**config.mk**
```make
export PLATFORM = ihp-sg13g2
export DESIGN_NAME = alu_bist_ctrl
export DESIGN_NICKNAME = d
export VERILOG_FILES = /design/src/rtl/alu_bist_ctrl.sv
export SDC_FILE = /design/constraint.sdc
export NUM_CORES = 1
export LEC_CHECK = 0
export BUFFER_PORTS_ARGS = -buffer_cell sg13g2_buf_4
export CAP_MARGIN = 20
export CORE_MARGIN = 22
export CORE_UTILIZATION = 55
export DETAILED_ROUTE_END_ITERATION = 16
export PLACE_DENSITY = 0.74
export SLEW_MARGIN = 20
export SYNTH_ARGS = -nofsm -noshare
export SYNTH_HDL_FRONTEND = slang
export SYNTH_SLANG_ARGS = --single-unit
```
**constraint.sdc**
```tcl
create_clock -name clk -period 3.8 [get_ports clk]
set_input_delay 0.57 -clock clk [delete_from_list [all_inputs] [get_ports clk]]
set_output_delay 0.57 -clock clk [all_outputs]
set_load 0.02 [all_outputs]
```
**src/rtl/alu_bist_ctrl.sv**
```systemverilog
// Built-in self-test driver/checker for the combinational ALU: drives LFSR-generated vectors,
// checks result and flags against a golden model. Optional directed prologue: ALU_BIST_DIRECTED_EN.
//
// state   | meaning
// --------+---------------------------------------------------------------
// S_IDLE  | waiting for start after reset
// S_DRIVE | register vector idx onto alu_* outputs
// S_CHECK | compare ALU response against golden model, update error status
// S_DONE  | run complete, status held until next accepted start
module alu_bist_ctrl #(
    parameter int unsigned NUM_VECTORS = 256,
    parameter logic [31:0] LFSR_SEED   = 32'hACE1_0001,
    parameter logic [7:0]  OP_MASK     = 8'hFF
) (
    input  logic        clk,
    input  logic        rst_n,
    input  logic        start,
    output logic        busy,
    output logic        done,
    output logic        pass,
    output logic [15:0] err_count,
    output logic [15:0] fail_idx,
    output logic [3:0]  fail_op,
    output logic [31:0] alu_operand1,
    output logic [31:0] alu_operand2,
    output logic [3:0]  alu_op,
    input  logic [31:0] alu_result,
    input  logic        alu_zero,
    input  logic        alu_negative,
    input  logic        alu_overflow,
    input  logic        alu_carry
);

    localparam logic [1:0] S_IDLE  = 2'd0;
    localparam logic [1:0] S_DRIVE = 2'd1;
    localparam logic [1:0] S_CHECK = 2'd2;
    localparam logic [1:0] S_DONE  = 2'd3;

    localparam logic [31:0] LFSR_POLY  = 32'h8020_0003;
    localparam logic [31:0] LFSR_SEED2 = ~LFSR_SEED;

`ifdef ALU_BIST_DIRECTED_EN
    localparam int unsigned TOTAL_VECTORS = NUM_VECTORS + 8;
`else
    localparam int unsigned TOTAL_VECTORS = NUM_VECTORS;
`endif
    localparam logic [16:0] LAST_IDX = 17'(TOTAL_VECTORS - 1);

    logic [1:0]  state;
    logic [16:0] idx;
    logic [31:0] lfsr1;
    logic [31:0] lfsr2;
    logic [2:0]  op_r;

    logic [32:0] g_sum;
    logic [32:0] g_dif;
    logic [31:0] g_result;
    logic        g_zero;
    logic        g_negative;
    logic        g_overflow;
    logic        g_carry;
    logic        mismatch;
    logic        start_ok;

    function automatic logic [31:0] lfsr_step(input logic [31:0] s);
        return (s >> 1) ^ (s[0] ? LFSR_POLY : 32'h0);
    endfunction

`ifdef ALU_BIST_DIRECTED_EN
    function automatic logic [63:0] directed_vec(input logic [2:0] k);
        logic [63:0] v;
        v = 64'h0;
        case (k)
            3'd0: v = {32'h0000_0001, 32'h0000_0002};
            3'd1: v = {32'h0000_0005, 32'h0000_0002};
            3'd2: v = {32'h0000_000F, 32'h0000_000A};
            3'd3: v = {32'h0000_000F, 32'h0000_000A};
            3'd4: v = {32'h0000_000F, 32'h0000_000A};
            3'd5: v = {32'h0000_000F, 32'h0000_0002};
            3'd6: v = {32'h0000_000F, 32'h0000_0002};
            default: v = {32'h8000_0000, 32'h0000_0002};
        endcase
        return v;
    endfunction
`endif

    assign alu_op   = {1'b0, op_r};
    assign busy     = (state == S_DRIVE) || (state == S_CHECK);
    assign done     = (state == S_DONE);
    assign start_ok = start && ((state == S_IDLE) || (state == S_DONE));

    // Golden response computed from the registered vector currently on the ALU inputs.
    always_comb begin
        g_sum      = {1'b0, alu_operand1} + {1'b0, alu_operand2};
        g_dif      = {1'b0, alu_operand1} - {1'b0, alu_operand2};
        g_result   = 32'h0;
        g_overflow = 1'b0;
        g_carry    = 1'b0;
        case (op_r)
            3'd0: begin
                g_result   = g_sum[31:0];
                g_carry    = g_sum[32];
                g_overflow = (alu_operand1[31] == alu_operand2[31]) &&
                             (g_sum[31] != alu_operand1[31]);
            end
            3'd1: begin
                g_result   = g_dif[31:0];
                g_carry    = g_dif[32];
                g_overflow = (alu_operand1[31] != alu_operand2[31]) &&
                             (g_dif[31] != alu_operand1[31]);
            end
            3'd2: g_result = alu_operand1 & alu_operand2;
            3'd3: g_result = alu_operand1 | alu_operand2;
            3'd4: g_result = alu_operand1 ^ alu_operand2;
            3'd5: g_result = alu_operand1 << alu_operand2[4:0];
            3'd6: g_result = alu_operand1 >> alu_operand2[4:0];
            default: g_result = $signed(alu_operand1) >>> alu_operand2[4:0];
        endcase
        g_zero     = (g_result == 32'h0);
        g_negative = g_result[31];
        mismatch   = OP_MASK[op_r] &&
                     ((alu_result   != g_result)   ||
                      (alu_zero     != g_zero)     ||
                      (alu_negative != g_negative) ||
                      (alu_overflow != g_overflow) ||
                      (alu_carry    != g_carry));
    end

    always_ff @(posedge clk) begin
        if (!rst_n) begin
            state        <= S_IDLE;
            idx          <= 17'd0;
            lfsr1        <= LFSR_SEED;
            lfsr2        <= LFSR_SEED2;
            op_r         <= 3'd0;
            alu_operand1 <= 32'h0;
            alu_operand2 <= 32'h0;
            err_count    <= 16'h0;
            fail_idx     <= 16'h0;
            fail_op      <= 4'h0;
            pass         <= 1'b0;
        end else begin
            case (state)
                S_IDLE, S_DONE: begin
                    if (start_ok) begin
                        state     <= S_DRIVE;
                        idx       <= 17'd0;
                        lfsr1     <= LFSR_SEED;
                        lfsr2     <= LFSR_SEED2;
                        err_count <= 16'h0;
                        fail_idx  <= 16'h0;
                        fail_op   <= 4'h0;
                        pass      <= 1'b0;
                    end
                end
                S_DRIVE: begin
                    op_r  <= idx[2:0];
                    state <= S_CHECK;
`ifdef ALU_BIST_DIRECTED_EN
                    if (idx < 17'd8) begin
                        alu_operand1 <= directed_vec(idx[2:0])[63:32];
                        alu_operand2 <= directed_vec(idx[2:0])[31:0];
                    end else begin
                        alu_operand1 <= lfsr1;
                        alu_operand2 <= lfsr2;
                        lfsr1        <= lfsr_step(lfsr1);
                        lfsr2        <= lfsr_step(lfsr2);
                    end
`else
                    alu_operand1 <= lfsr1;
                    alu_operand2 <= lfsr2;
                    lfsr1        <= lfsr_step(lfsr1);
                    lfsr2        <= lfsr_step(lfsr2);
`endif
                end
                S_CHECK: begin
                    // err_count never returns to zero mid-run, so zero marks "no failure yet".
                    if (mismatch) begin
                        if (err_count == 16'h0) begin
                            fail_idx <= idx[15:0];
                            fail_op  <= {1'b0, op_r};
                        end
                        if (err_count != 16'hFFFF) begin
                            err_count <= err_count + 16'h1;
                        end
                    end
                    if (idx == LAST_IDX) begin
                        state <= S_DONE;
                        pass  <= (err_count == 16'h0) && !mismatch;
                    end else begin
                        idx   <= idx + 17'd1;
                        state <= S_DRIVE;
                    end
                end
                default: state <= S_IDLE;
            endcase
        end
    end

endmodule

```
# ---- Yosys cells after proc, flatten, opt, wreduce, memory -nomap -nowiden
# Memory sizes are Yosys's and may differ from the RTL's. A register that Yosys moved wholly into a read port is not among the register bits.
# Index checks and enable logic that the tools add are counted.
# W data, S select, Z words.
dict set report word_totals {
  out_inout_bits 107
  mem_count 1
  inputBits 39
  mem_bits_ro 8
  elab_cells 107
  regBits 187
}
dict set report classes {
  n_addsub 4
  reduce_logical 24
  magnitude_cmp 1
  eq_ne 26
  muxes 32
  bitwise 5
  n_shift 3
}
# name words word_bits rd rd_ports_with_merged_regs write_ports line_no
set memory_table {}
lappend memory_table {{(name not given)} 8 1 1 1 0 121} ;# mismatch = OP_MASK[op_r] &&
# operator count
set ops {}
lappend ops {{$pmux W32 S7} 1}
lappend ops {{$mux W32} 4}
lappend ops {{$pmux W32 S2} 2}
lappend ops {{$mux W16} 5}
lappend ops {{$pmux W16 S2} 2}
lappend ops {{$xor A31 B32 Y32} 2}
lappend ops {{$mux W17} 2}
lappend ops {{$pmux W17 S2} 1}
lappend ops {{$add A32 B32 Y33} 1}
lappend ops {{$sub A32 B32 Y33} 1}
lappend ops {{$and A32 B32 Y32} 1}
lappend ops {{$logic_not A32 Y1} 1}
lappend ops {{$ne A32 B32 Y1} 1}
lappend ops {{$or A32 B32 Y32} 1}
lappend ops {{$shl A32 B5 Y32} 1}
lappend ops {{$shr A32 B5 Y32} 1}
lappend ops {{$sshr A32 B5 Y32} 1}
lappend ops {{$xor A32 B32 Y32} 1}
lappend ops {{$add A17 B1 Y17 const B} 1}
lappend ops {{$eq A17 B8 Y1 const B} 1}
lappend ops {{$add A16 B1 Y16 const B} 1}
lappend ops {{$logic_not A16 Y1} 1}
lappend ops {{$ne A16 B16 Y1 const B} 1}
lappend ops {{$mux W4} 3}
lappend ops {{26 further kinds} 58}

# ---- Longest topological paths before layout
dict set report depth {
  ltp_word 13
  ltp_mapped 32
  mapped_depth_nobuf 17
}

# ---- Worst setup path before layout
# No wires, ideal clock.
dict set report synth_timing {
  path_type {register to register}
  from {register alu_operand2[0]}
  to {register fail_idx[11]}
  synth_period_minus_slack_ns 3.160
  slack_ns 0.640
  setup_ns 0.122
  t_arrival_ns 3.038
  path_buffers 8
  required_time_ns 3.678
  stages_incl_launch_ff 26
  path_cell_list {dfrbpq_1 buf_8 buf_16 inv_1 buf_2 buf_2 buf_2 mux2_1 nand2_1 nand4_1 a21oi_1 nand4_1 nor3_1 nand4_1 or4_1 nor4_1 nand4_1 nor4_2 nand3_1 a221oi_1 nor3_1 buf_4 nor2_2 buf_8 buf_16 mux2_1}
}
dict set report synth_via {
  elab_chain_cells 11
  word_cells_on_any_way 28
  cone_classes {add/sub: 2; eq/ne: 8; shift: 3; mux: 3; bitwise: 3; reduce/logical: 9}
}
# item line_no
set synth_rtl {}
lappend synth_rtl {{start: declaration} 25} ;# output logic [31:0] alu_operand2,
lappend synth_rtl {{start signal: assignment} 171} ;# alu_operand2 <= lfsr2;
lappend synth_rtl {{$sub A32 B32 Y33 (tied with other cells)} 95} ;# g_dif = {1'b0, alu_operand1} - {1'b0, alu_operand2};
lappend synth_rtl {{$pmux W32 S7} 99} ;# case (op_r)
lappend synth_rtl {{$logic_not A32 Y1} 119} ;# g_zero = (g_result == 32'h0);
lappend synth_rtl {{$ne A1 B1 Y1} 123} ;# (alu_zero != g_zero) ||
lappend synth_rtl {{$logic_or A1 B1 Y1} 122} ;# ((alu_result != g_result) ||
lappend synth_rtl {{$logic_or A1 B1 Y1} 123}
lappend synth_rtl {{$logic_or A1 B1 Y1} 124} ;# (alu_negative != g_negative) ||
lappend synth_rtl {{$logic_or A1 B1 Y1 (*)} 125} ;# (alu_overflow != g_overflow) ||
lappend synth_rtl {{$logic_and A1 B1 Y1 (*)} 121}
lappend synth_rtl {{$ne A2 B2 Y1 (no line) (*)} -}
lappend synth_rtl {{$reduce_and A4 Y1 (no line) (*)} -}
lappend synth_rtl {{end signal: assignment} 180} ;# fail_idx <= idx[15:0];
lappend synth_rtl {{end: declaration} 22} ;# output logic [15:0] fail_idx,
# Mark *: on every way between the ends. The rest lies on a longest branch, timed or not.
# A chain may end at the register's enable or synchronous reset.

# ---- Final worst setup path
dict set report layout_timing {
  from {register alu_operand2[1]}
  to {register fail_idx[8]}
}
# Same word-level chain as after synthesis.

==> summary.txt <==
Run status
  – Status: complete, but fails checks
  – Violated checks: max-fanout violations

Floorplan
  – IO Pins: 146
  – Num rows: 67
  – CORE AREA: 64430 sq um
  – Die W: 298.7 um
  – Die ar.: 89250 sq um
  – Initial Utilization: 55.40%
  – Die Height: 298.7 um
  – Tap cells: 0

Layout
  – FF+latch area: 9125 sq um
  – Cell area after layout: 42020 sq um
  – Non-filler cells, final: 3301
  – Layout filler cell count: 3385
  – Area Growth Syn to Fin: 17.73%
  – N_diodes: 0
  – Final net count: 3336
  – Multi-input logic area: 23060 sq um
  – Layout cell share with drive strength beyond 1: 10.48%

Synthesis
  – Distinct cell type count after synthesis: 38
  – Post-synth top area cell: dfrbpq_1
  – Synth top area cells: dfrbpq_1 (26%), nand2_1 (7.1%), mux2_1 (7.0%)
  – Compound-cell area share of the yosys netlist: 18.91%
  – Sequential area share after synthesis: 25.53%
  – Synth top area share: 25.53%
  – Gate Count Post-Synth: 2763
  – Xor and xnor area share after synthesis: 3.538%
  – Main synth FF type: dfrbpq_1
  – Multiplexer area fraction after synthesis: 13.64%
  – Combinational family with the most area after synthesis: simple AND/OR/NAND/NOR gates
  – Synthesized area per cell: 12.92 sq um
  – Post-synthesis simple-gate area fraction: 28.09%
  – Mapped Area: 35690 sq um
  – Top cells by count, synth: nand2_1 (351), a21oi_1 (256), buf_1 (244), o21ai_1 (244), nor2_1 (213)
  – YS warnings: 1
  – Seq cells post-synth: 186
  – Top-count cell post-synth: nand2_1

CTS
  – CTS Buf Count: 49
  – # H-tree levels: 5
  – Root buf cell: buf_8
  – Clock transition at path regs: 0.03 ns
  – Bufs on Longest Clock Path: 3
  – CTS Sinks: 186
  – CTS tree: built
  – Clk Latency, worst-skew pair: 0.38 ns

Timing
  – Worst hold slack: 0.3013 ns
  – Max-fanout violation count: 1
  – RSZ-0062 raised after global routing: true
  – Setup TNS: 0 ns
  – Count of pins over their slew limit: 0
  – Final Skew: 0.008247 ns
  – Setup violators final: 0
  – Max-slew headroom: 81.52%
  – Slew of the pin with the lowest slew margin: 0.4634 ns
  – Tcrit/Tclk final: 97.59%
  – Minimum clock period: 3.709 ns
  – Max Fclk: 0.2696 GHz
  – Final Hold Vio Count: 0

Place
  – PortBufs: 143
  – Dpl cells: 3206
  – HPWL Detailed: 92740 um
  – Placed cell area: 39760 sq um
  – Gp weighted congestion: 0.6788

Min path
  – Hold Crit Class: reg -> reg

Drt
  – Vias/cell: 7.136
  – Wire per inst: 33.79 um
  – Final wirelength: 111500 um
  – ANT nets after route: 0
  – 1st-iter DRT viols: 2572
  – Residual DRC: 0
  – Pre-Repair DR Iteration Count: 5
  – Routed via count: 23560

GRT
  – First-pass GRT wire length: 162000 um
  – Gr usage total: 15.71%
  – Number of global-route vias before repair: 21850
  – Largest net degree at the start of global routing: 17
  – Antenna violations before repair: 0
  – Overflow after GRT: 0

Power and ir drop
  – Cell Pwr Density: 141.1 nW/um^2
  – Leakage power: 1637 nW
  – Peak supply drop: 3.591 mV

Worst setup path
  – Startpoint types: flip-flop
  – CP max FO: 8
  – Crit path arrival time: 3.96 ns
  – Critical setup path kind: reg -> reg
  – Critical Path RT: 4.06 ns
  – Crit end category: flip-flop

Run
  – Number of max-cap violations: 0
## worst paths after layout
| path | startpoint | to | slack, ns | cells after the start |
|---|---|---|---|---|
| worst max-delay path | alu_operand2[1]$_SDFFE_PN0P_ | fail_idx[8]$_SDFFE_PN0P_ | 0.09 | 25 |
| worst min-delay path | lfsr2[27]$_SDFFE_PN0P_ | lfsr2[27]$_SDFFE_PN0P_ | 0.30 | 2 |
| worst max register to register | alu_operand2[1]$_SDFFE_PN0P_ | fail_idx[8]$_SDFFE_PN0P_ | 0.09 | 25 |
| worst min register to register | lfsr2[27]$_SDFFE_PN0P_ | lfsr2[27]$_SDFFE_PN0P_ | 0.30 | 2 |
## what timing repair did
action                                 4_1_cts  5_1_grt
hold buffers                                 0        0
pin swaps                                    3       58
gates resized for setup                      6       66
setup buffers                                1       41
endpoints found under the hold margin        0        0
setup endpoints to repair                   36       36
## where the power goes
group	internal [mW]	switching, mW
clock network	1.25	0.631
registers	2.71	0.0611
logic	0.545	0.729
## per-stage QoR
| stage | worst slack (ns) | util [%] | total power [mW] |
|---|---|---|---|
| 6_report | 0.09140 | 65.22 | 5.928 |
| 4_1_cts | 0.01075 | 64.16 | 5.846 |
| 2_1_floorplan | 0.6402 | - | 3.609 |
| 5_1_grt | -0.07955 | 65.22 | 6.091 |
| 3_5_place_dp | -0.2085 | 61.71 | 3.971 |
| 3_3_place_gp | -0.2092 | 61.71 | 3.942 |
## placed cells by master (no fill, tap or decap), drive strengths merged, types with 51 or more instances in the layout
cell    count
buf       719
nand2     352
a21oi     257
o21ai     244
nor2      214
tiehi     186
dfrbpq    186
mux2      138
and2      107
nand3      95
nor3       84
inv        82
nand2b     70
a221oi     69
a22oi      68
mux4       62
nor2b      56
xnor2      51
## metal layers
layer	vias to the layer above	wire [um]	part of all wire, %	GRT usage (%)
Metal2	10800	45970	41	35.18
Metal4	215	11630	10	1.621
Metal5	-	3119	2.8	0.8170
Metal3	1848	50810	46	26.19
Metal1	10690	-	-	-
## layout make-up
type                            instances  share of cell area [%]
Clock buffer                           49                   3.580
Clock inverter                          6                 0.07772
Inverter                               76                  0.9888
Multi-Input combinational cell       2126                   54.88
Sequential cell                       186                   21.72
Tie cell                              188                   3.247
Timing Repair Buffer                  670                   15.51
## flip-flops by register name (all words and copies together) (netlist names)
name          cells
err_count        16
op_r              3
fail_idx         16
alu_operand1     32
idx              17
lfsr1            32
lfsr2            32
fail_op           3
state             2
pass              1
alu_operand2     32
## logic make-up after synthesis
kind of cell | count (synthesis)
compound gates | 674
mux | 200
other cells | 2
buf+inv | 449
flops | 186
simple gates | 1165
xor+xnor | 87
## critical path, cell delays in order (launching register included)
cell and delay (ns):
dfrbpq_2 0.23, buf_8 0.12, buf_1 0.08, nand2b_1 0.09, a221oi_1 0.18, buf_2 0.16, o21ai_1 0.14, a21oi_2 0.11
mux2_1 0.18, a221oi_1 0.24, nand4_1 0.20, buf_1 0.11, buf_2 0.08, xor2_1 0.10, nor2_1 0.09, nand4_1 0.14
nor4_1 0.17, buf_2 0.12, nand4_1 0.16, nor4_2 0.14, nand4_1 0.15, nor3_2 0.15, buf_8 0.11, nor2_2 0.07
buf_8 0.11, mux2_1 0.13
Note: power is estimated with default switching activity, not from simulation.
